File: src/rtl/button_conditioner.sv
// Debounces a synchronized pushbutton level and derives press, release,
// long-press (held) and auto-repeat events from the debounced level.
module button_conditioner #(
  parameter int DEBOUNCE = 650000,
  parameter int HOLD     = 32500000,
  parameter int REPEAT   = 6500000,
  parameter int W        = 26
) (
  input  logic clk,
  input  logic reset,
  input  logic in,
  output logic clean,
  output logic press,
  output logic release_pulse,
  output logic repeat_pulse,
  output logic held
);

  typedef enum logic [1:0] {
    IDLE = 2'd0,
    DOWN = 2'd1,
    RPT  = 2'd2
  } state_t;

  state_t         state_reg, state_next;
  logic [W-1:0]   dcnt_reg, dcnt_next;
  logic [W-1:0]   hcnt_reg, hcnt_next;
  logic           clean_reg, clean_next;
  logic           press_reg, press_next;
  logic           release_reg, release_next;
  logic           repeat_reg, repeat_next;
  logic           held_reg, held_next;
  logic           rise, fall;

  // Any cycle where in matches clean restarts the debounce window.
  always_comb begin
    dcnt_next  = '0;
    clean_next = clean_reg;
    if (in != clean_reg) begin
      if (dcnt_reg == W'(DEBOUNCE - 1))
        clean_next = in;
      else
        dcnt_next = dcnt_reg + 1'b1;
    end
  end

  // The FSM reacts on the same edge that updates clean.
  assign rise = clean_next & ~clean_reg;
  assign fall = ~clean_next & clean_reg;

  always_comb begin
    state_next   = state_reg;
    hcnt_next    = hcnt_reg;
    press_next   = 1'b0;
    release_next = 1'b0;
    repeat_next  = 1'b0;
    held_next    = held_reg;
    case (state_reg)
      IDLE: begin
        if (rise) begin
          press_next = 1'b1;
          hcnt_next  = '0;
          state_next = DOWN;
        end
      end
      DOWN: begin
        if (fall) begin
          release_next = 1'b1;
          held_next    = 1'b0;
          hcnt_next    = '0;
          state_next   = IDLE;
        end else if (hcnt_reg == W'(HOLD - 1)) begin
          repeat_next = 1'b1;
          held_next   = 1'b1;
          hcnt_next   = '0;
          state_next  = RPT;
        end else begin
          hcnt_next = hcnt_reg + 1'b1;
        end
      end
      RPT: begin
        // Release wins over a repeat that would land on the same edge.
        if (fall) begin
          release_next = 1'b1;
          held_next    = 1'b0;
          hcnt_next    = '0;
          state_next   = IDLE;
        end else if (hcnt_reg == W'(REPEAT - 1)) begin
          repeat_next = 1'b1;
          hcnt_next   = '0;
        end else begin
          hcnt_next = hcnt_reg + 1'b1;
        end
      end
      default: begin
        held_next  = 1'b0;
        hcnt_next  = '0;
        state_next = IDLE;
      end
    endcase
  end

  always_ff @(posedge clk or posedge reset) begin
    if (reset) begin
      state_reg   <= IDLE;
      dcnt_reg    <= '0;
      hcnt_reg    <= '0;
      clean_reg   <= 1'b0;
      press_reg   <= 1'b0;
      release_reg <= 1'b0;
      repeat_reg  <= 1'b0;
      held_reg    <= 1'b0;
    end else begin
      state_reg   <= state_next;
      dcnt_reg    <= dcnt_next;
      hcnt_reg    <= hcnt_next;
      clean_reg   <= clean_next;
      press_reg   <= press_next;
      release_reg <= release_next;
      repeat_reg  <= repeat_next;
      held_reg    <= held_next;
    end
  end

  assign clean         = clean_reg;
  assign press         = press_reg;
  assign release_pulse = release_reg;
  assign repeat_pulse  = repeat_reg;
  assign held          = held_reg;

endmodule
File: config.mk
export PLATFORM = ihp-sg13g2
export DESIGN_NAME = button_conditioner
export DESIGN_NICKNAME = d
export VERILOG_FILES = /design/src/rtl/button_conditioner.sv
export SDC_FILE = /design/constraint.sdc
export NUM_CORES = 1
export LEC_CHECK = 0
export BUFFER_PORTS_ARGS = -buffer_cell sg13g2_buf_1
export CORE_MARGIN = 20
export CORE_UTILIZATION = 61
export DETAILED_ROUTE_END_ITERATION = 12
export PLACE_DENSITY = 0.89
export SETUP_SLACK_MARGIN = 0.5
export SKIP_CTS_REPAIR_TIMING = 1
export SLEW_MARGIN = 20
export SYNTH_ARGS = -nofsm -noshare
export SYNTH_HDL_FRONTEND = slang
export SYNTH_SLANG_ARGS = --single-unit
File: constraint.sdc
create_clock -name clk -period 2 [get_ports clk]
set_input_delay 0.4 -clock clk [delete_from_list [all_inputs] [get_ports clk]]
set_output_delay 0.4 -clock clk [all_outputs]
set_load 0.02 [all_outputs]
==> flow_metrics.tcl, run 1 <==
set metrics [dict create \
    status "finished with violations" \
    violations "fanout limit" \
    die-area_sq_um 18900 \
    syn2layout_area_growth_pct 15.3 \
    max_cap_violations 0 \
    synth_top_area_frac 0.500 \
    fillers 393 \
    clock_skew_ps 5.01 \
    clockBufferDepth 2 \
    final_cell_mix "nor2_1, dfrbpq_1, buf_1" \
    stdcell_area_sq_um 6670 \
    post_drt_via_cell_ratio 6.75 \
    metal3WireLength_mm 3.85 \
    wl_metal4_um 890 \
    pre_cts_slack_ps 296 \
    drtIter0Drc 257 \
    yosys.area.top_type "dfrbpq_1" \
    root_buffer "buf_4" \
    top_layer_used "Metal4" \
    post-route-period-util 0.762 \
    grt_overflow 0 \
    worst_slack_ps 476 \
    clk_latency_ps 330 \
    crit_arrival_ps 1730 \
    hold_viol 0 \
    power_density_nw_per_um2 430 \
    yosysWarnings 1 \
    cts.sinks 59 \
    nets 421 \
    crit_type "flop to flop" \
    grt_pass1_vias 2538 \
    seqCellArea_sq_um 2900 \
    cts.clk_slew.worst_paths_ps 30 \
    ys_types 30 \
    tightest_slew_ps 321 \
    grt_max_degree 17 \
    regToRegSetupSlack_ps 480 \
    critPathMaxFanout 5 \
    ant_nets 0 \
    gp_congestion 0.455 \
    max_freq_mhz 656 \
    fp.dieH_um 137 \
    ys_seq_elements 59 \
    drt_wl_total_mm 10.8 \
    drv_fanout 1 \
    synth_cells 355 \
    ys_seq_area_frac 0.500 \
    post-route-min-period_ps 1520 \
    endpoint_kind "flop" \
    metal2_length_mm 6.02 \
    hold_ws_ps 284 \
    synth_fp_nets 358 \
    cts_tree "built" \
    rows 25 \
    syn_area_per_cell_sq_um 16.3 \
    antenna_found_initial 0 \
    synth_area_leaders "dfrbpq_1, nor2_1, xnor2_1" \
    die_x_um 137 \
    hold_path.class "flop to flop" \
    grt_usage 0.0741 \
    initial_core_util 0.631 \
    ir_worst_vdd_v 0.00506 \
    fin_cells 421 \
    syn_area_sq_um 5790 \
    core-area_sq_um 9160 \
    slew_viol_final 0 \
    nWellTaps 0 \
    dpl-instance-area_sq_um 5900 \
    p_leak_nw 198 \
    htree_num_levels 4 \
    io-pin-count 8 \
    placedCellCount 370 \
    vias 2843 \
    tns_ps 0 \
    num_antenna_cells 0 \
    crit_required_ps 2200 \
    dp_hpwl_mm 7.16 \
    drt-pass1-iter-count 4 \
    drive_gt1_frac 0.124 \
    setup_viol 0 \
    max-slew-margin-rel 0.872 \
    io_buffers 7 \
    numCtsBuffers 17 \
    grt_setup_unrepaired "false" \
    post_drt_wl_per_cell_um 25.6 \
    grt_pass1_wl_mm 15.9 \
    multiInputGateArea_sq_um 2760 \
    drcViolationCount 0 \
    cp-start-kind "flop" \
]
[worst max-delay path, stage by stage (launching register included)]
cell      delay (ps)
dfrbpq_1         220
nor2b_1          160
nand4_1          130
buf_4            120
nor4_2           170
buf_1            120
buf_1             80
o21ai_1          140
o21ai_1          170
a21oi_1           90
[kinds of logic (layout without fill, tap and decap cells)]
| group | after synthesis | after routing | share of synthesized area |
|---|---|---|---|
| AO/OA/AOI/OAI | 53 | 53 | 0.0878 |
| XOR/XNOR | 33 | 33 | 0.0828 |
| buffers and inverters | 30 | 96 | 0.0329 |
| flip-flops | 59 | 59 | 0.500 |
| multiplexers | 3 | 3 | 0.00941 |
| AND/OR/NAND/NOR | 177 | 177 | 0.288 |
[metrics by stage]
stage	power (mW)	util
global route	2.95	0.728
floorplan	1.86	-
CTS	2.86	0.690
detailed placement	1.91	0.644
global placement	1.90	0.644
finish	2.87	0.728
[synthesized netlist by cell type (all sizes together)]
| library cell | n |
|---|---|
| o21ai | 23 |
| nand2b | 4 |
| xor2 | 12 |
| and4 | 6 |
| a221oi | 1 |
| buf | 14 |
| nor3 | 7 |
| nand4 | 21 |
| and2 | 10 |
| a21o | 5 |
| xnor2 | 21 |
| a21oi | 22 |
| and3 | 2 |
| or4 | 2 |
| or2 | 3 |
| nor2b | 10 |
| dfrbpq | 59 |
| a22oi | 2 |
| nand2 | 22 |
| nand3b | 1 |
| mux2 | 3 |
| nand3 | 14 |
| nor2 | 53 |
| inv | 16 |
| or3 | 13 |
| nor4 | 9 |
[where the power goes]
part / switching [mW] / internal (mW) / total, mW
Clock: 0.341 / 0.609 / 0.950
Sequential: 0.0702 / 1.70 / 1.77
Combinational: 0.0873 / 0.0593 / 0.147
Total: 0.498 / 2.37 / 2.87
[final timing paths]
kind / startpoint / depth (start not counted) / end
max: dcnt_reg[11] / 9 / hcnt_reg[3]
min: dcnt_reg[0] / 1 / dcnt_reg[0]
max reg2reg: dcnt_reg[11] / 9 / hcnt_reg[3]
min reg2reg: dcnt_reg[0] / 1 / dcnt_reg[0]
max in group asynchronous: reset / 4 / release_pulse
min in group asynchronous: reset / 2 / dcnt_reg[1]
[per-layer routing]
layer	up-vias	GRT usage
Metal1	1407	-
Metal2	1298	0.208
Metal3	138	0.0977
Metal4	0	0.00539
Metal5	-	0
[final cells by class]
type	count	area share
multi-input combinational	266	0.414
timing repair buffer	58	0.0753
inverter	16	0.0133
clock inverter	5	0.00408
sequential	59	0.435
clock buffer	17	0.0587
Power figures use the tool's default switching activity.
==> run 2: changes to the inputs <==
- CORE_UTILIZATION: 61 -> 55
- PLACE_DENSITY: 0.89 -> 0.85
- clock period: 2 -> 1.2 ns (I/O delays scaled with it)
==> run 2 against run 1 <==
  * The run ends with fanout limit, setup timing unresolved
  * Count of clock-buffer cells in the layout up 8
  * Total power up 76%
  * Register-to-register slack worse by 800 ps
  * Cell count up 27%
  * Cell area up 21%
==> flow_metrics.tcl, run 2 (synthesis gave the netlist of run 1 again) <==
set metrics [dict create \
    fin_total_pwr_mw 5.05 \
    cts.clk_slew.worst_paths_ps 30 \
    gp_congestion 0.453 \
    crit_type "flop to flop" \
    power_density_nw_per_um2 627 \
    die_x_um 143 \
    antenna_found_initial 0 \
    grt_pass1_vias 2903 \
    die-area_sq_um 20300 \
    grt_usage 0.0823 \
    post-route-min-period_ps 1530 \
    max_freq_mhz 655 \
    fillers 344 \
    post_drt_via_cell_ratio 6.72 \
    cts_tree "built" \
    root_buffer "buf_4" \
    drv_fanout 1 \
    core-area_sq_um 10000 \
    status "finished with violations" \
    nets 526 \
    stdcell_area_sq_um 8050 \
    io-pin-count 8 \
    vias 3587 \
    ant_nets 0 \
    grt_max_degree 17 \
    io_buffers 7 \
    initial_core_util 0.576 \
    hold_ws_ps 154 \
    cts.sinks 59 \
    nWellTaps 0 \
    ir_worst_vdd_v 0.00913 \
    hold_viol 0 \
    path_cells "nor4_2, nand3_1, nor4_2, buf_2, buf_1, o21ai_1, buf_1, xnor2_1, nor2_1" \
    slew_viol_final 0 \
    reg2reg_to "hcnt_reg[2]" \
    crit_required_ps 1410 \
    fin_cells 534 \
    clockBufferDepth 2 \
    num_antenna_cells 0 \
    drt-pass1-iter-count 5 \
    slowest_stage "nor4_2" \
    p_leak_nw 198 \
    critPathMaxFanout 3 \
    grt_pass1_wl_mm 18.3 \
    drt_wl_total_mm 14.6 \
    numCtsBuffers 17 \
    crit_arrival_ps 1740 \
    pre_cts_slack_ps -247 \
    final_cell_mix "buf_1, dfrbpq_1, nor2_1" \
    clock_skew_ps 6.92 \
    tightest_slew_ps 263 \
    setup_viol 51 \
    seqCellArea_sq_um 2910 \
    max-slew-margin-rel 0.895 \
    dp_hpwl_mm 8.94 \
    multiInputGateArea_sq_um 2980 \
    worst_slack_ps -327 \
    clk_latency_ps 340 \
    endpoint_kind "flop" \
    crit_start "dcnt_reg[10]" \
    regToRegSetupSlack_ps -330 \
    slowest_delay_ps 220 \
    drtIter0Drc 392 \
    dpl-instance-area_sq_um 6840 \
    cp-start-kind "flop" \
    fp.dieH_um 143 \
    r2r_start "dcnt_reg[10]" \
    violations "fanout limit, setup timing" \
    post-route-period-util 1.27 \
    layout_commonest_cell "buf_1" \
    hold_path.class "input pin to async pin" \
    htree_num_levels 4 \
    rows 26 \
    drive_gt1_frac 0.255 \
    rr_worst_depth 9 \
    syn2layout_area_growth_pct 39.2 \
    placedCellCount 476 \
    tns_ps -10610 \
    max_cap_violations 0 \
    setup.worst_path.end "hcnt_reg[2]" \
    grt_setup_unrepaired "true" \
    grt_overflow 0 \
    drcViolationCount 0 \
    postLayoutCoreUtil 0.802 \
    post_drt_wl_per_cell_um 27.4 \
]
==> run 2: worst min path at each step <==
stage | start | slack [ps] | end
floorplan | dcnt_reg[0] | 260 | dcnt_reg[0]
global placement | held | 300 | held
detailed placement | held | 310 | held
CTS | reset | 140 | dcnt_reg[22]
global route | reset | 130 | dcnt_reg[10]
finish | reset | 150 | dcnt_reg[10]
==> run 2: final cells by class <==
type | count | area share
Clock buffer | 25 | 0.0559
Clock inverter | 5 | 0.00338
Inverter | 16 | 0.0115
Multi-Input combinational cell | 266 | 0.371
Sequential cell | 59 | 0.361
Timing Repair Buffer | 163 | 0.198
==> run 2: power breakdown <==
part	internal [mW]	switching, mW
Sequential	2.83	0.0524
Combinational	0.181	0.264
Clock	1.09	0.623
Total	4.11	0.939
==> run 2: critical path: cells and delay by family (launching register included) <==
kind / cells / cell delay (ps)
and+or+nand+nor: 4 / 670
buffers and inverters: 3 / 330
DFF: 1 / 190
AOI/OAI and AO/OA: 1 / 100
xor gates and xnor gates: 1 / 100
==> run 2: per-layer routing <==
layer / GRT usage / vias to the layer above / part of all wire / routed length (um)
Metal1: - / 1640 / - / -
Metal2: 0.247 / 1669 / 0.54 / 7930
Metal3: 0.0991 / 275 / 0.32 / 4640
Metal4: 0.00210 / 3 / 0.14 / 2050
Metal5: 0 / - / 0.0015 / 22
==> run 3: changes to the inputs <==
- ABC_AREA: unset -> 1
- PLACE_DENSITY: 0.85 -> 0.86
- SETUP_SLACK_MARGIN: 0.5 -> 0.15
==> run 3 against run 2 <==
  * The run still ends with fanout limit, setup timing unresolved
  * Core utilization increased by 11 points
  * Largest power group unchanged
  * Cell count increased by 6.7%
  * Maximum frequency decreased by 25%
  * Cell area decreased by 1.5%
  * Highest routed layer unchanged
==> flow_metrics.tcl, run 3 <==
set metrics [dict create \
    violations "fanout limit, setup timing" \
    slowest_delay_ps 230 \
    synth_top_area_frac 0.559 \
    ant_nets 0 \
    endpoint_kind "flop" \
    seqPwrFrac 0.581 \
    post_drt_wl_per_cell_um 36.1 \
    crit_family "simple AND/OR/NAND/NOR gates" \
    multiInputGateArea_sq_um 2490 \
    drt_wl_total_mm 20.6 \
    max_cap_violations 0 \
    cts.sinks 59 \
    crit_arrival_ps 2220 \
    power.switching_mw 0.793 \
    drive_gt1_frac 0.340 \
    max-slew-margin-rel 0.889 \
    syn_area_per_cell_sq_um 15.0 \
    grt_overflow 0 \
    p_leak_nw 138 \
    regToRegSetupSlack_ps -830 \
    clk_latency_ps 340 \
    grt_pass1_wl_mm 22.2 \
    slowest_stage "nand4_1" \
    hold_viol 0 \
    crit_type "flop to flop" \
    final_cell_mix "buf_1, dfrbpq_1, nor2_1" \
    p_int_mw 3.80 \
    nWellTaps 0 \
    hold_path.class "input pin to async pin" \
    r2r_start "dcnt_reg[1]" \
    core-area_sq_um 8750 \
    ys.flop_type "dfrbpq_1" \
    stdcell_area_sq_um 7940 \
    io-pin-count 8 \
    clkPwrFrac 0.400 \
    seqCellArea_sq_um 2900 \
    drt-pass1-iter-count 5 \
    tns_ps -27600 \
    fillers 177 \
    worst_slack_ps -829 \
    root_buffer "buf_4" \
    setup.worst_path.end "dcnt_reg[23]" \
    post-route-min-period_ps 2030 \
    crit_start "dcnt_reg[1]" \
    num_antenna_cells 0 \
    path_cells "nand2_2, nor3_2, nand4_1, nor3_2, nand4_1, nor3_2, nand4_1, nor3_2, buf_1, a21oi_2, nor3_2" \
    grt_usage 0.105 \
    die-area_sq_um 18700 \
    syn2layout_area_growth_pct 53.6 \
    yosys.area.top_type "dfrbpq_1" \
    nets 560 \
    clockBufferDepth 2 \
    dp_hpwl_mm 7.97 \
    cts.clk_slew.worst_paths_ps 40 \
    drtIter0Drc 550 \
    dpl-instance-area_sq_um 6480 \
    cp_num_buf_inv 1 \
    io_buffers 7 \
    synth_area_leaders "dfrbpq_1, nor2_1, nor3_1" \
    gp_congestion 0.483 \
    ys_types 20 \
    drv_fanout 1 \
    grt_setup_unrepaired "true" \
    vias 4129 \
    switching_share 0.173 \
    ys_seq_area_frac 0.559 \
    antenna_found_initial 0 \
    die_x_um 137 \
    post_drt_via_cell_ratio 7.24 \
    tightest_slew_ps 279 \
    reg2reg_to "dcnt_reg[23]" \
    grt_max_degree 17 \
    rr_worst_depth 11 \
    yosys.cell_count.top_type "nor2_1" \
    htree_num_levels 4 \
    numCtsBuffers 17 \
    synth_commonest_cells "nor2_1, dfrbpq_1, nor3_1" \
    rows 24 \
    ys_seq_elements 59 \
    path_common_cell "nor3_2" \
    drcViolationCount 0 \
    synth_fp_nets 347 \
    synth_cells 344 \
    initial_core_util 0.590 \
    layout_commonest_cell "buf_1" \
    yosysWarnings 1 \
    fp.dieH_um 137 \
    max_freq_mhz 493 \
    post-route-period-util 1.69 \
    cp.depth 11 \
    clock_skew_ps 8.37 \
    status "finished with violations" \
    critPathMaxFanout 4 \
    ir_worst_vdd_v 0.00551 \
    cts_tree "built" \
    slew_viol_final 0 \
    cp-start-kind "flop" \
    syn_area_sq_um 5170 \
    setup_viol 55 \
    power_density_nw_per_um2 578 \
    combPwrFrac 0.019 \
    crit_required_ps 1390 \
    grt_pass1_vias 3317 \
]
run 3: changes by cell type after synthesis, moves of 6 or more:
cell and change:
a21oi_1 -14, and2_1 -7, and4_1 -6, buf_1 -9, inv_1 +36, nand2_1 +19
nand3_1 -7, nand4_1 -9, nor2_1 +17, nor3_1 +48, o21ai_1 -16, or3_1 -13
xnor2_1 -20, xor2_1 -11
run 3: cells by family after synthesis:
| kind of cell | share of synthesized area |
|---|---|
| AOI/OAI and AO/OA | 0.0263 |
| DFF | 0.559 |
| buffers and inverters | 0.0604 |
| and+or+nand+nor | 0.348 |
| xor gates and xnor gates | 0.00562 |
run 3: worst min path at each step:
stage                               to        start  cells past startpoint
after floorplan            dcnt_reg[0]  dcnt_reg[0]                      1
after global placement            held         held                      2
after detailed placement          held         held                      2
after CTS                 dcnt_reg[22]        reset                      2
after global routing      dcnt_reg[22]        reset                      2
final                     dcnt_reg[22]        reset                      2
run 3: power by group through the flow:
stage / clock (mW) / combinational (mW) / sequential [mW]
floorplan: 0 / 0.0324 / 2.69
global placement: 0 / 0.0619 / 2.69
detailed placement: 0 / 0.0654 / 2.69
CTS: 1.74 / 0.0693 / 2.66
global route: 1.90 / 0.0901 / 2.66
finish: 1.84 / 0.0874 / 2.67
run 3: stage by stage:
step	util	instances	total power, mW	worst slack, ps	hold WS (ps)
global placement	0.741	490	2.75	-306	278
global route	0.907	570	4.65	-885	176
CTS	0.797	522	4.48	-640	175
detailed placement	0.741	490	2.76	-507	308
finish	0.907	570	4.59	-829	190
floorplan	-	344	2.72	-519	247
run 3: cell type report:
class | count | share of cell area
flip-flops and latches | 59 | 0.366
clock inverters | 5 | 0.00343
repair buffers | 198 | 0.216
multi-input cells | 229 | 0.313
clock buffers | 27 | 0.0585
inverters | 52 | 0.0425
run 3: layer usage:
layer	up-vias	share of wire	wire length, um	track usage
Metal1	1611	-	-	-
Metal2	1884	0.40	8190	0.283
Metal3	574	0.38	7840	0.139
Metal4	60	0.21	4290	0.0169
Metal5	-	0.014	284	0
run 3: worst reg2reg max path, delay by kind of cell (launching register included):
| family | cells | stage delay [ps] |
|---|---|---|
| buffers and inverters | 1 | 120 |
| AND/OR/NAND/NOR | 9 | 1470 |
| flip-flops | 1 | 200 |
| AO/OA/AOI/OAI | 1 | 80 |
